===== src/rtl/baud_pkg.sv =====
// baud_pkg: shared UART baud definitions.
// Holds the baud-code encoding, the supported rate list and the rounded
// divisor function used by the timing generator, TX/RX and register blocks.
package baud_pkg;

   // 4-bit baud codes as written by software into the control register.
   typedef enum logic [3:0] {
      BAUD_300    = 4'd0,
      BAUD_1200   = 4'd1,
      BAUD_2400   = 4'd2,
      BAUD_4800   = 4'd3,
      BAUD_9600   = 4'd4,
      BAUD_19200  = 4'd5,
      BAUD_38400  = 4'd6,
      BAUD_57600  = 4'd7,
      BAUD_115200 = 4'd8,
      BAUD_230400 = 4'd9,
      BAUD_460800 = 4'd10,
      BAUD_921600 = 4'd11
   } baud_code_e;

   localparam int unsigned BAUD_NUM_CODES    = 12;
   localparam logic [3:0]  BAUD_CODE_DEFAULT = BAUD_300;
   localparam int unsigned BAUD_MIN_DIV      = 2;

   // Rate list; unused codes fall back to the slowest rate.
   function automatic int unsigned baud_rate(input logic [3:0] code);
      case (code)
         BAUD_300:    return 300;
         BAUD_1200:   return 1200;
         BAUD_2400:   return 2400;
         BAUD_4800:   return 4800;
         BAUD_9600:   return 9600;
         BAUD_19200:  return 19200;
         BAUD_38400:  return 38400;
         BAUD_57600:  return 57600;
         BAUD_115200: return 115200;
         BAUD_230400: return 230400;
         BAUD_460800: return 460800;
         BAUD_921600: return 921600;
         default:     return 300;
      endcase
   endfunction

   // Clock cycles per bit for a code, rounded to nearest.
   function automatic longint unsigned baud_div(input longint unsigned clk_hz,
                                                input logic [3:0]       code);
      longint unsigned rate;
      rate = 64'(baud_rate(code));
      return (clk_hz + rate / 2) / rate;
   endfunction

endpackage


===== src/rtl/baud_tick_gen_if.sv =====
// baud_tick_gen_if: control/strobe bundle between the UART register block
// (master) and the baud timing generator (slave).
interface baud_tick_gen_if #(
   parameter int unsigned CNT_W = 20
);
   logic             enable;
   logic             restart;
   logic [3:0]       baud_sel;
   logic [CNT_W-1:0] custom_div;
   logic             use_custom;
   logic             bit_tick;
   logic             half_tick;
   logic [CNT_W-1:0] k_active;
   logic             div_err;

   modport master (
      output enable, restart, baud_sel, custom_div, use_custom,
      input  bit_tick, half_tick, k_active, div_err
   );

   modport slave (
      input  enable, restart, baud_sel, custom_div, use_custom,
      output bit_tick, half_tick, k_active, div_err
   );
endinterface


===== src/rtl/baud_div_table.sv =====
// baud_div_table: combinational baud code -> divisor ROM.
// Every entry is a constant computed from CLK_HZ at elaboration.
module baud_div_table
   import baud_pkg::*;
#(
   parameter int unsigned CLK_HZ = 100_000_000,
   parameter int unsigned CNT_W  = 20
) (
   input  logic [3:0]       code,
   output logic [CNT_W-1:0] div
);

   logic [CNT_W-1:0] rom [16];

   for (genvar i = 0; i < 16; i++) begin : g_rom
      localparam logic [CNT_W-1:0] K = CNT_W'(baud_div(64'(CLK_HZ), 4'(i)));
      assign rom[i] = K;
   end

   // ROM lookup
   always_comb begin
      div = rom[code];
   end

endmodule


===== src/rtl/baud_tick_gen.sv =====
// baud_tick_gen: UART bit-period and mid-bit strobe generator.
// Optional feature macro: BAUD_CUSTOM_EN enables the runtime custom divisor
// (custom_div/use_custom) and the sticky div_err clamp flag. Without it the
// custom inputs are ignored and div_err stays 0.
module baud_tick_gen
   import baud_pkg::*;
#(
   parameter int unsigned CLK_HZ = 100_000_000,
   parameter int unsigned CNT_W  = 20
) (
   input logic             clk,
   input logic             reset,
   baud_tick_gen_if.slave  bus
);

   localparam logic [CNT_W-1:0] K_RESET = CNT_W'(baud_div(64'(CLK_HZ), BAUD_CODE_DEFAULT));
   localparam logic [CNT_W-1:0] MIN_DIV = CNT_W'(BAUD_MIN_DIV);

   logic [CNT_W-1:0] table_div;
   logic [CNT_W-1:0] req_div;
   logic [CNT_W-1:0] half_div;
   logic [CNT_W-1:0] cnt;
   logic [CNT_W-1:0] k_active;
   logic             run;
   logic             at_wrap;
   logic             at_half;
   logic             load;
   logic             bit_tick_q;
   logic             half_tick_q;
   logic             div_err_q;

   baud_div_table #(
      .CLK_HZ (CLK_HZ),
      .CNT_W  (CNT_W)
   ) u_div_table (
      .code (bus.baud_sel),
      .div  (table_div)
   );

`ifdef BAUD_CUSTOM_EN
   logic clamp_hit;

   // Requested divisor: custom value (clamped to a minimum of 2) or table entry
   always_comb begin
      req_div   = table_div;
      clamp_hit = 1'b0;
      if (bus.use_custom) begin
         if (bus.custom_div < MIN_DIV) begin
            req_div   = MIN_DIV;
            clamp_hit = 1'b1;
         end else begin
            req_div = bus.custom_div;
         end
      end
   end

   // Sticky clamp flag, cleared only by reset
   always_ff @(posedge clk or posedge reset) begin
      if (reset) begin
         div_err_q <= 1'b0;
      end else if (clamp_hit) begin
         div_err_q <= 1'b1;
      end
   end
`else
   logic unused_custom;

   // Table-only divisor; custom inputs are deliberately ignored
   always_comb begin
      req_div       = table_div;
      div_err_q     = 1'b0;
      unused_custom = ^{bus.custom_div, bus.use_custom, MIN_DIV};
   end
`endif

   // Phase decode; load points are exactly the edges where cnt returns to 0
   always_comb begin
      half_div = k_active >> 1;
      run      = bus.enable & ~bus.restart;
      at_wrap  = (cnt == k_active - 1'b1);
      at_half  = (cnt == half_div - 1'b1);
      load     = ~run | at_wrap;
   end

   // Bit-phase counter
   always_ff @(posedge clk or posedge reset) begin
      if (reset) begin
         cnt <= '0;
      end else if (!run || at_wrap) begin
         cnt <= '0;
      end else begin
         cnt <= cnt + 1'b1;
      end
   end

   // Active divisor, only swapped at a bit boundary so a period is never cut
   always_ff @(posedge clk or posedge reset) begin
      if (reset) begin
         k_active <= K_RESET;
      end else if (load) begin
         k_active <= req_div;
      end
   end

   // Registered one-cycle strobes; restart suppresses a coincident wrap
   always_ff @(posedge clk or posedge reset) begin
      if (reset) begin
         bit_tick_q  <= 1'b0;
         half_tick_q <= 1'b0;
      end else begin
         bit_tick_q  <= run & at_wrap;
         half_tick_q <= run & at_half;
      end
   end

   assign bus.bit_tick  = bit_tick_q;
   assign bus.half_tick = half_tick_q;
   assign bus.k_active  = k_active;
   assign bus.div_err   = div_err_q;

endmodule


===== src/flat_wrapper.sv =====
// flat-port wrapper written by rule: the top's interface ports become plain ports
module baud_tick_gen_flat import baud_pkg::*;
#(
   parameter int unsigned CLK_HZ = 100_000_000,
   parameter int unsigned CNT_W  = 20
)
  (clk, reset, bus_enable, bus_restart, bus_baud_sel, bus_custom_div, bus_use_custom, bus_bit_tick, bus_half_tick, bus_k_active, bus_div_err);
  baud_tick_gen_if #(.CNT_W(CNT_W)) bus_i ();
  input logic clk;
  input logic reset;
  input wire logic [$bits(bus_i.enable)-1:0] bus_enable;
  input wire logic [$bits(bus_i.restart)-1:0] bus_restart;
  input wire logic [$bits(bus_i.baud_sel)-1:0] bus_baud_sel;
  input wire logic [$bits(bus_i.custom_div)-1:0] bus_custom_div;
  input wire logic [$bits(bus_i.use_custom)-1:0] bus_use_custom;
  output wire logic [$bits(bus_i.bit_tick)-1:0] bus_bit_tick;
  output wire logic [$bits(bus_i.half_tick)-1:0] bus_half_tick;
  output wire logic [$bits(bus_i.k_active)-1:0] bus_k_active;
  output wire logic [$bits(bus_i.div_err)-1:0] bus_div_err;
  assign bus_i.enable = bus_enable;
  assign bus_i.restart = bus_restart;
  assign bus_i.baud_sel = bus_baud_sel;
  assign bus_i.custom_div = bus_custom_div;
  assign bus_i.use_custom = bus_use_custom;
  assign bus_bit_tick = bus_i.bit_tick;
  assign bus_half_tick = bus_i.half_tick;
  assign bus_k_active = bus_i.k_active;
  assign bus_div_err = bus_i.div_err;
  baud_tick_gen #(.CLK_HZ(CLK_HZ), .CNT_W(CNT_W)) u_core (.clk(clk), .reset(reset), .bus(bus_i));
endmodule

===== config.mk =====
export PLATFORM = asap7
export DESIGN_NAME = baud_tick_gen_flat
export DESIGN_NICKNAME = d
export VERILOG_FILES = /design/src/rtl/baud_pkg.sv /design/src/rtl/baud_tick_gen_if.sv /design/src/rtl/baud_div_table.sv /design/src/rtl/baud_tick_gen.sv /design/src/flat_wrapper.sv
export SDC_FILE = /design/constraint.sdc
export NUM_CORES = 1
export LEC_CHECK = 0
export ABC_AREA = 1
export BUFFER_PORTS_ARGS = -buffer_cell BUFx2_ASAP7_75t_R
export CELL_PAD_IN_SITES_DETAIL_PLACEMENT = 1
export CELL_PAD_IN_SITES_GLOBAL_PLACEMENT = 1
export CORE_UTILIZATION = 45
export CORNER = TC
export CTS_BUF_LIST = BUFx2_ASAP7_75t_R
export DETAILED_ROUTE_END_ITERATION = 8
export PLACE_DENSITY_LB_ADDON = 0.2
export SLEW_MARGIN = 40
export SYNTH_ARGS = -nofsm -noshare
export SYNTH_HDL_FRONTEND = slang
export SYNTH_HIERARCHICAL = 1
export SYNTH_MINIMUM_KEEP_SIZE = 0
export SYNTH_SLANG_ARGS = --single-unit

===== constraint.sdc =====
# times in ps, capacitances in fF
create_clock -name clk -period 970 [get_ports clk]
set_input_delay 194 -clock clk [delete_from_list [all_inputs] [get_ports clk]]
set_output_delay 194 -clock clk [all_outputs]
set_load 3 [all_outputs]

=== Word level (Yosys, flattened, before mapping) ===
Memories as Yosys holds them, arrays and structs flattened. A register that Yosys moved wholly into a read port is not among the register bits.
Index checks and enable logic that the tools add are counted.
W data, S select, Z words.

* Equal/unequal tests: 2
* Add/subtract/negate cells: 3
* Bitwise gates (word level): 7
* Muxes and demuxes: 1
* Reduce and logical (&&, ||, !) cells: 2

{| class="wikitable"
|+ Operator list
! operator !! number
|-
| $eq A20 B20 Y1 || 2
|-
| $add A20 B1 Y20 const B || 1
|-
| $mux W20 || 1
|-
| $sub A19 B1 Y20 const B || 1
|-
| $sub A20 B1 Y20 const B || 1
|-
| $not A4 Y5 || 1
|-
| $and A1 B1 Y1 || 3
|-
| $not A1 Y1 || 2
|-
| $logic_not A1 Y1 || 1
|-
| $logic_or A1 B1 Y1 || 1
|-
| $or A1 B1 Y1 || 1
|}

* ROM bits: 320
* Input port bits: 29
* Memories kept: 1
* Flip-flop bits (word level): 22
* Logic and storage cells: 19
* Output and inout bits: 23

{| class="wikitable"
|+ Memory list
! name !! depth !! bits a word !! read ports !! clocked after Yosys merged registers in !! write ports !! RTL line !! source
|-
| (no name shown) || 16 || 20 || 1 || 1 || 0 || baud_div_table.sv:22 || <nowiki>div = rom[code];</nowiki>
|}

=== Longest topological paths before layout ===
Gate-level depths: netlist of run 1.

* Word-level depth: 5
* Mapped depth: 15

=== Modules after synthesis ===
The synthesis of run 1 kept the hierarchy.

{| class="wikitable"
|+ By module, submodules not included
! module !! times used !! seq. area each (sq um) !! area an instance (sq um) !! cells each
|-
| baud_tick_gen || 1 || 15.921 || 60.434 || 477
|-
| baud_div_table || 1 || 0.000 || 6.794 || 56
|}

=== Worst setup path after synthesis of run 1 ===
No wires, ideal clock.

* Path kind: register to register
* Start: register u_core.k_active[6] (netlist: u_core/bus.k_active[6])
* End: register u_core.k_active[16] (netlist: u_core/bus.k_active[16])
* Setup slack: 580.2 ps
* Clock period less this slack: 389.8 ps
* Stages on the path, launching flop included: 13
* Arrival time: 369.3 ps
* Buffers on the path: 1
* Cells stage by stage: DFFASRHQNx1 NAND2x1 NOR2x1 NAND2x2 NOR3x1 XOR2x2 NOR2x1 NAND2x1 NOR2x1 AOI21x1 BUFx6f NAND2x1 NAND2x2

* Cells in the longest elaborated chain, start to end: 3

{| class="wikitable"
|+ Ends and longest elaborated chain
! item !! RTL line !! source
|-
| start, declared || baud_tick_gen.sv:23 || <nowiki>logic [CNT_W-1:0] k_active;</nowiki>
|-
| $sub A20 B1 Y20 || baud_tick_gen.sv:80 || <nowiki>at_wrap = (cnt == k_active - 1'b1);</nowiki>
|-
| $eq A20 B20 Y1 || baud_tick_gen.sv:80 ||
|-
| $or A1 B1 Y1 || baud_tick_gen.sv:82 || <nowiki>load = ~run | at_wrap;</nowiki>
|}

No other way between the ends.

=== Final worst setup path of run 1 ===
* Start: register u_core.k_active[1] (netlist: u_core/bus.k_active[1])
* End: register u_core.k_active[16] (netlist: u_core/bus.k_active[16])

Same word-level chain as after synthesis.

==> impl_metrics.py, run 1 <==
metrics = {
    "run_status": {
        "status": "finished clean",
    },
    "setup_path": {
        "worst-path-max-fanout": 36,
        "required_ps": 1011,
        "criticalPathCategory": "reg -> reg",
        "endpoint_kind": "flip-flop",
        "crit_arrival_ps": 533,
        "cp-start-kind": "flip-flop",
    },
    "route": {
        "route.m4.wl_um": 59,
        "wl_per_cell_um": 1.94,
        "drtAntennaViolNets": 0,
        "routed_via_density": 6.22,
        "m3_length_um": 695,
        "wl_m2_um": 538,
        "drc": 0,
        "num_vias": 4236,
        "drt_wl_total_um": 1320,
        "dr.pass1.iters": 3,
        "drtIter0Drc": 40,
    },
    "final_layout": {
        "drive_above_1_share": 0.282,
        "syn_to_final_growth_pct": 7.11,
        "fill_cells": 1042,
        "fin_nets": 621,
        "final_common_cell": "NAND2x1",
        "n_antenna_cell": 0,
        "final_cell_mix": "NAND2x1 (112), NOR2x1 (68), INVx1 (60)",
    },
    "cts": {
        "cts_resized": 0,
        "root_buffer": "BUFx2",
        "cts_buffers": 5,
        "clockBufferDepth": 2,
        "clk_latency_ps": 61,
        "cts_tree": "built",
        "holdBufCountCts": 0,
        "clk_pin_slew_ps": 45,
        "cts_sinks": 42,
        "h-tree-depth": 2,
        "cts_setup_buffers": 0,
    },
    "worst_hold_path": {
        "hp-class": "reg -> reg",
    },
    "place": {
        "dpl.hpwl_um": 1100,
        "io_buffer_count": 29,
        "pre_cts_slack_ps": 485,
        "gp_congestion": 0.544,
    },
    "power_and_ir_drop": {
        "power_density_nw_per_um2": 1860,
        "p_leak_uw": 0.0485,
        "ir_drop_uv": 510,
    },
    "die": {
        "die_w_um": 14.2,
        "die_h_um": 14.2,
        "initial_utilization": 0.466,
        "ios": 52,
        "core_area_um2": 144,
        "num_rows": 44,
        "die_area_um2": 202,
    },
    "synth": {
        "yosysTopAreaCellShare": 0.237,
        "yosys_warnings": 34,
        "netlist_area_um2": 67.2,
        "synth_area_leaders": "DFFASRHQNx1 (24%), NAND2x1 (15%), XOR2x2 (13%)",
        "avgSynthCellArea_um2": 0.126,
        "ys_seq_area_frac": 0.237,
        "ys_ff_latch": 42,
        "synth_cells": 533,
        "synth_area_leader_cell": "DFFASRHQNx1",
        "ys.flop_type": "DFFASRHQNx1",
        "ys_types": 41,
        "synthArstFlopShare": 1.00,
    },
    "sta": {
        "tightest_slew_ps": 170,
        "skew_ps": 6.42,
        "drv_slew": 0,
        "slew_headroom": 0.470,
        "fin_crit_sh": 0.507,
        "rsz0062_at_grt": "false",
        "setup_viol": 0,
        "fin_crit_ps": 492,
        "hold_violations": 0,
        "fin_setup_tns_ps": 0,
        "fmax_ghz": 2.03,
        "worst_slack_ps": 478,
    },
    "job": {
        "cap_violations": 0,
    },
    "grt": {
        "overflow": 0,
        "grt_pass1_vias": 4156,
        "gr-usage-all-layers": 0.0856,
        "grt_max_degree": 37,
        "grt_pass1_wl_um": 2130,
    },
}
-- logic make-up after synthesis --
family,share of synthesized area
simple gates,0.412
buf+inv,0.0952
xor+xnor,0.162
compound gates,0.0920
flops,0.237
other cells,0.00195
-- critical path, stage by stage, from the launching register on --
cell and delay (ps):
DFFASRHQNx1 98, NAND2x2 49, NOR2x2 36, NAND2x2 33, NOR2x2 30, NAND2x1 24
OAI21x1 17, AOI21x1 16, NAND2x1 13, OAI21x1 13, BUFx3 67, NAND2x1 32
NAND2x2 20
-- stage by stage --
step           hold WS (ps)  std cells  utilization  total power (uW)  cell area (um2)
6_report               87.7        681        0.499               134             72.0
5_1_grt                92.7        681        0.499               140             72.0
4_1_cts                87.7        681        0.499               135             72.0
3_5_place_dp           88.1        673        0.495               109             71.4
3_3_place_gp           88.5        671        0.492               108             71.0
2_1_floorplan          83.7        575            -               102             69.1
-- layout make-up --
cell class / instances / area, um2 / share of cell area
well taps: 88 / 2.57 / 0.0356
flip-flops and latches: 42 / 15.9 / 0.221
inverters: 71 / 3.44 / 0.0478
clock buffers: 5 / 0.365 / 0.00506
clock inverters: 3 / 0.248 / 0.00344
tie cells: 45 / 1.97 / 0.0273
repair buffers: 33 / 2.73 / 0.0379
multi-input cells: 394 / 44.8 / 0.622
-- registers in the layout (all words and copies together) (netlist names) --
signal and count:
u_core/bus.k_active 20, u_core/bus.bit_tick 1, u_core/cnt 20, u_core/bus.half_tick 1
-- path summary, 6_finish.rpt --
kind	cells after the start	to	startpoint	slack [ps]
setup reg to reg	12	u_core/bus.k_active[16]$_DFFE_PP1P_	u_core/bus.k_active[1]$_DFFE_PP0P_	478
min in group asynchronous	2	u_core/cnt[12]$_DFF_PP0_	reset	137
hold reg to reg	2	u_core/cnt[1]$_DFF_PP0_	u_core/cnt[1]$_DFF_PP0_	88
max in group asynchronous	3	u_core/bus.k_active[2]$_DFFE_PP1P_	reset	747
hold / removal	2	u_core/cnt[1]$_DFF_PP0_	u_core/cnt[1]$_DFF_PP0_	88
setup / recovery	12	u_core/bus.k_active[16]$_DFFE_PP1P_	u_core/bus.k_active[1]$_DFFE_PP0P_	478
-- Yosys cell counts, types with 10 or more instances --
cell and count:
XNOR2x2 14, NOR3x1 16, NAND2x2 11, INVx1 61, DFFASRHQNx1 42, OAI21x1 15
AOI21x1 16, NAND2x1 112, OA21x2 10, XOR2x2 54, NOR2x1 68, AND3x1 12
NAND3x1 16, AND2x2 13
-- routing by layer --
layer  up-vias  share of wire  track usage
M7           -              0            0
M6           0              0            0
M5           0          0.018       0.0182
M4          19          0.045       0.0168
M3         111           0.53        0.184
M2        2403           0.41        0.194
M1        1703              -            -
-- power by group --
part | internal, uW | switching (uW) | total [uW]
combinational | 27.9 | 39.1 | 66.9
clock | 6.83 | 20.0 | 26.8
sequential | 35.2 | 5.23 | 40.4
total | 69.9 | 64.2 | 134
(Power assumes the default switching activity.)
==> inputs of run 2 (changes only) <==
--- a/config.mk
+++ b/config.mk
@@ -9,7 +9,7 @@
 export BUFFER_PORTS_ARGS = -buffer_cell BUFx2_ASAP7_75t_R
 export CELL_PAD_IN_SITES_DETAIL_PLACEMENT = 1
 export CELL_PAD_IN_SITES_GLOBAL_PLACEMENT = 1
-export CORE_UTILIZATION = 45
+export CORE_UTILIZATION = 44
 export CORNER = TC
 export CTS_BUF_LIST = BUFx2_ASAP7_75t_R
 export DETAILED_ROUTE_END_ITERATION = 8
==> constraint.sdc (replaced) <==
# times in ps, capacitances in fF
create_clock -name clk -period 405 [get_ports clk]
set_input_delay 81 -clock clk [delete_from_list [all_inputs] [get_ports clk]]
set_output_delay 81 -clock clk [all_outputs]
set_load 3 [all_outputs]
==> run 2 against run 1 <==
- global-route usage is 0.28 points lower
- clock power is 140% higher
- critical path depth stayed put
- sequential share of layout area is 0.75 points lower
- sequential power is 130% higher
- register-to-register slack worse by 460 ps
- non-clock buffer count is 26 higher
- largest cell class unchanged
==> impl_metrics.py, run 2 (synthesized netlist as in run 1, its figures left out) <==
metrics = {
    "sta": {
        "fin_crit_ps": 390,
        "skew_ps": 7.43,
        "worst_slack_ps": 14.7,
        "tightest_slew_ps": 152,
        "slew_headroom": 0.526,
        "drv_slew": 0,
        "setup_viol": 0,
        "fmax_ghz": 2.56,
        "fin_crit_sh": 0.964,
        "holdWs_ps": 41.5,
        "hold_violations": 0,
    },
    "cts": {
        "cts_tree": "built",
        "h-tree-depth": 2,
        "root_buffer": "BUFx2",
        "clk_pin_slew_ps": 44,
        "cts_sinks": 42,
        "clk_latency_ps": 61,
        "clockBufferDepth": 2,
        "holdBufCountCts": 0,
        "cts_buffers": 5,
    },
    "setup_path": {
        "path_delay_family": "simple AND/OR/NAND/NOR gates",
        "criticalPathCategory": "reg -> reg",
        "reg2reg_depth": 12,
        "cp-start-kind": "flip-flop",
        "critical_path_cell_count": 12,
        "crit_chain": "NAND2x2, NOR2x2, NAND2x2, NOR2x2, NAND2x1, OAI21x1, AOI21x1, NAND2x1, OAI21x1, BUFx6f, NAND2x1, NAND2x2",
        "required_ps": 447,
        "endpoint_kind": "flip-flop",
        "slowest_stage": "DFFASRHQNx1",
        "cp_slowest_stage_delay_ps": 79,
        "path_buf_inv": 1,
        "worst-path-max-fanout": 20,
        "crit_arrival_ps": 433,
    },
    "die": {
        "die_h_um": 14.4,
        "ios": 52,
        "initial_utilization": 0.449,
        "die_area_um2": 206,
        "num_rows": 45,
        "die_w_um": 14.4,
        "core_area_um2": 150,
    },
    "final_layout": {
        "final_common_cell": "NAND2x1",
        "final_cell_mix": "NAND2x1 (108), NOR2x1 (67), INVx1 (60)",
        "fin_nets": 647,
        "fill_cells": 1065,
        "n_antenna_cell": 0,
        "reg.largest.list": "u_core/bus.k_active (20), u_core/cnt (20)",
        "final_core_util": 0.498,
        "syn_to_final_growth_pct": 10.9,
        "final_area_um2": 74.5,
        "drive_above_1_share": 0.320,
    },
    "worst_hold_path": {
        "hp-class": "in -> async",
    },
    "power_and_ir_drop": {
        "power_density_nw_per_um2": 4490,
        "finalPower_uw": 335,
        "p_leak_uw": 0.0521,
        "ir_drop_uv": 1220,
    },
    "place": {
        "gp_congestion": 0.550,
        "placed_area_um2": 73.1,
        "dpl.hpwl_um": 1170,
        "pre_cts_slack_ps": 10.1,
        "io_buffer_count": 29,
    },
    "route": {
        "drtIter0Drc": 73,
        "routed_via_density": 6.13,
        "wl_per_cell_um": 1.94,
        "wl_m2_um": 545,
        "drc": 0,
        "route.m4.wl_um": 67,
        "drt_wl_total_um": 1370,
        "num_vias": 4348,
        "drtAntennaViolNets": 0,
        "m3_length_um": 742,
        "dr.pass1.iters": 4,
    },
    "grt": {
        "grt_max_degree": 30,
        "gr-usage-all-layers": 0.0828,
        "grt_pass1_vias": 4264,
        "grt_pass1_wl_um": 2160,
        "overflow": 0,
    },
    "job": {
        "cap_violations": 0,
    },
    "run_status": {
        "status": "finished clean",
    },
}
==> run 2: worst paths after layout <==
| check | to | from | slack [ps] |
|---|---|---|---|
| worst min register to register | u_core/cnt[1]$_DFF_PP0_ | u_core/cnt[1]$_DFF_PP0_ | 89 |
| worst max-delay path | u_core/bus.k_active[11]$_DFFE_PP0P_ | u_core/bus.k_active[2]$_DFFE_PP1P_ | 15 |
| worst max register to register | u_core/bus.k_active[11]$_DFFE_PP0P_ | u_core/bus.k_active[2]$_DFFE_PP1P_ | 15 |
| min in group clk | u_core/bus.bit_tick$_DFF_PP0_ | bus_enable | 54 |
| max in group asynchronous | u_core/bus.half_tick$_DFF_PP0_ | reset | 269 |
| worst min-delay path | u_core/bus.k_active[14]$_DFFE_PP0P_ | reset | 42 |
==> run 2: cell type report <==
cell class / instances / area (um2) / share of cell area
repair buffers: 59 / 4.91 / 0.0659
flip-flops and latches: 42 / 15.9 / 0.214
inverters: 71 / 3.44 / 0.0462
tie cells: 45 / 1.97 / 0.0264
multi-input cells: 394 / 45.1 / 0.605
clock buffers: 6 / 0.437 / 0.00587
clock inverters: 2 / 0.160 / 0.00215
well taps: 90 / 2.62 / 0.0352
==> run 2: routing by layer <==
layer | global-route usage | share of wire | up-vias
M2 | 0.183 | 0.40 | 2447
M1 | - | - | 1755
M4 | 0.0162 | 0.049 | 17
M6 | 0 | 0 | 0
M7 | 0 | 0 | -
M5 | 0.0157 | 0.014 | 0
M3 | 0.183 | 0.54 | 129
==> run 2: timing repair <==
item | CTS | global route
resized for setup | 0 | 5
endpoints found under the setup margin | 0 | 23
setup buffers | 0 | 6
==> run 2: through the flow <==
stage	setup TNS, ps	instances
finish	0	709
global route	-1.81	709
CTS	0	703
detailed placement	0	695
global placement	0	695
floorplan	0	575
==> run 2: report_power, final <==
part           leakage, uW  switching, uW  internal, uW  total [uW]
Sequential         0.00643           7.13          84.3        91.4
Clock             0.000588           46.1          17.3        63.4
Combinational       0.0451            104          76.1         180
==> inputs of run 3 (changes only) <==
--- a/config.mk
+++ b/config.mk
@@ -13,7 +13,7 @@
 export CORNER = TC
 export CTS_BUF_LIST = BUFx2_ASAP7_75t_R
 export DETAILED_ROUTE_END_ITERATION = 8
-export PLACE_DENSITY_LB_ADDON = 0.2
+export PLACE_DENSITY = 0.79
 export SLEW_MARGIN = 40
 export SYNTH_ARGS = -nofsm -noshare
 export SYNTH_HDL_FRONTEND = slang
==> run 3 against run 2 <==
- critical path depth did not move
- die area did not move
- sequential power barely moved
- power rose by 1.1%
- global-route usage barely moved
- final area fell by 0.16%
- final cell count fell by 0.56%
- largest power group unchanged
- highest routed layer unchanged
==> impl_metrics.py, run 3 (synthesized netlist as in run 1, its figures left out) <==
metrics = {
    "die": {
        "die_h_um": 14.4,
        "initial_utilization": 0.449,
        "ios": 52,
        "core_area_um2": 150,
        "die_w_um": 14.4,
        "die_area_um2": 206,
        "num_rows": 45,
    },
    "cts": {
        "cts_tree": "built",
        "clk_latency_ps": 64,
        "cts_buffers": 5,
        "cts_sinks": 42,
        "h-tree-depth": 2,
        "root_buffer": "BUFx2",
        "clockBufferDepth": 2,
        "holdBufCountCts": 0,
        "clk_pin_slew_ps": 50,
    },
    "setup_path": {
        "ff2ff_setup_slack_ps": 13,
        "crit_arrival_ps": 438,
        "reg2reg_depth": 12,
        "required_ps": 451,
        "rr_startpoint": "u_core/bus.k_active[1]$_DFFE_PP0P_",
        "reg2reg_to": "u_core/bus.k_active[11]$_DFFE_PP0P_",
        "cp-start-kind": "flip-flop",
        "worst-path-max-fanout": 22,
        "slowest_stage": "DFFASRHQNx1",
        "criticalPathCategory": "reg -> reg",
        "cp_slowest_stage_delay_ps": 79,
        "endpoint_kind": "flip-flop",
        "crit_chain": "NAND2x2, NOR2x2, NAND2x2, NOR2x2, NAND2x1, OAI21x1, AOI21x1, NAND2x1, OAI21x1, BUFx6f, NAND2x1, NAND2x2",
    },
    "sta": {
        "fin_crit_sh": 0.968,
        "hold_violations": 0,
        "slew_headroom": 0.622,
        "fin_crit_ps": 392,
        "drv_slew": 0,
        "rsz0062_at_grt": "false",
        "fmax_ghz": 2.55,
        "tightest_slew_ps": 121,
        "fin_setup_tns_ps": 0,
        "setup_viol": 0,
        "skew_ps": 9.40,
    },
    "final_layout": {
        "fill_cells": 1046,
        "fin_nets": 643,
        "syn_to_final_growth_pct": 10.7,
        "reg.largest.list": "u_core/bus.k_active (20), u_core/cnt (20)",
        "final_cell_mix": "NAND2x1 (109), NOR2x1 (65), INVx1 (60)",
        "drive_above_1_share": 0.317,
        "n_antenna_cell": 0,
        "final_area_um2": 74.4,
        "final_common_cell": "NAND2x1",
    },
    "route": {
        "drt_wl_total_um": 1360,
        "routed_via_density": 6.20,
        "wl_per_cell_um": 1.93,
        "num_vias": 4372,
        "drtIter0Drc": 32,
        "dr.pass1.iters": 3,
        "drc": 0,
        "drtAntennaViolNets": 0,
    },
    "power_and_ir_drop": {
        "p_leak_uw": 0.0520,
        "power_frac_comb": 0.526,
        "p_int_uw": 177,
        "power_density_nw_per_um2": 4550,
        "p_sw_frac": 0.477,
        "p_switching_uw": 162,
        "pwr-share-clk": 0.205,
        "ir_drop_uv": 1340,
        "pwr-share-seq": 0.269,
    },
    "grt": {
        "grt_pass1_wl_um": 2150,
        "gr-usage-all-layers": 0.0828,
        "grt_max_degree": 25,
        "overflow": 0,
        "grt_pass1_vias": 4324,
    },
    "worst_hold_path": {
        "hp-class": "in -> async",
    },
    "place": {
        "gp_congestion": 0.555,
        "dpl.hpwl_um": 1160,
        "io_buffer_count": 29,
        "placed_area_um2": 73.3,
    },
    "job": {
        "cap_violations": 0,
    },
    "run_status": {
        "status": "finished clean",
    },
}
## run 3: worst max-delay path by stage
stage          slack [ps]                          startpoint                                   to
2_1_floorplan          15  u_core/bus.k_active[6]$_DFFE_PP0P_  u_core/bus.k_active[16]$_DFFE_PP1P_
3_3_place_gp           25  u_core/bus.k_active[3]$_DFFE_PP0P_  u_core/bus.k_active[11]$_DFFE_PP0P_
3_5_place_dp           15  u_core/bus.k_active[3]$_DFFE_PP0P_  u_core/bus.k_active[11]$_DFFE_PP0P_
4_1_cts                10  u_core/bus.k_active[3]$_DFFE_PP0P_  u_core/bus.k_active[11]$_DFFE_PP0P_
5_1_grt                 1  u_core/bus.k_active[1]$_DFFE_PP0P_  u_core/bus.k_active[11]$_DFFE_PP0P_
6_report               13  u_core/bus.k_active[1]$_DFFE_PP0P_  u_core/bus.k_active[11]$_DFFE_PP0P_
## run 3: worst max-delay path, delay by kind of cell, from the launching register on
family / cells / cell delay (ps)
DFF: 1 / 79
AOI/OAI and AO/OA: 3 / 53
buffers and inverters: 1 / 32
and+or+nand+nor: 8 / 194
## run 3: routing by layer
layer,up-vias,wire length (um),track usage
M7,-,0,0
M6,0,0,0
M5,0,22,0.0175
M4,19,63,0.0181
M3,112,727,0.183
M2,2494,548,0.179
M1,1747,-,-
## run 3: power groups by stage
stage | clock [uW] | sequential, uW | combinational [uW]
after global routing | 75.3 | 91.5 | 186
after floorplan | 0 | 93.7 | 151
after CTS | 71.0 | 90.7 | 177
final | 69.4 | 91.1 | 178
after detailed placement | 0 | 93.8 | 176
after global placement | 0 | 93.6 | 174
## run 3: repair_timing
action                     CTS  global route
setup endpoints to repair    0            14
gates resized for setup      0             6
hold endpoints to repair     0             0
setup buffers                0             1
## run 3: final cells by class
| type | count | area (um2) | area share |
|---|---|---|---|
| Tap cell | 90 | 2.62 | 0.0353 |
| Tie cell | 45 | 1.97 | 0.0264 |
| Clock buffer | 5 | 0.365 | 0.00490 |
| Multi-Input combinational cell | 394 | 45.1 | 0.606 |
| Clock inverter | 3 | 0.350 | 0.00470 |
| Inverter | 71 | 3.44 | 0.0462 |
| Sequential cell | 42 | 15.9 | 0.214 |
| Timing Repair Buffer | 55 | 4.62 | 0.0621 |
## run 3: stage by stage
stage	hold slack, ps	util	power (uW)	worst slack (ps)	instances
finish	32.4	0.497	339	12.8	705
CTS	31.3	0.495	338	9.62	704
floorplan	83.7	-	245	15.2	575
detailed placement	88.7	0.490	270	15.5	696
global route	25.5	0.497	353	1.44	705
global placement	88.3	0.490	268	24.8	696
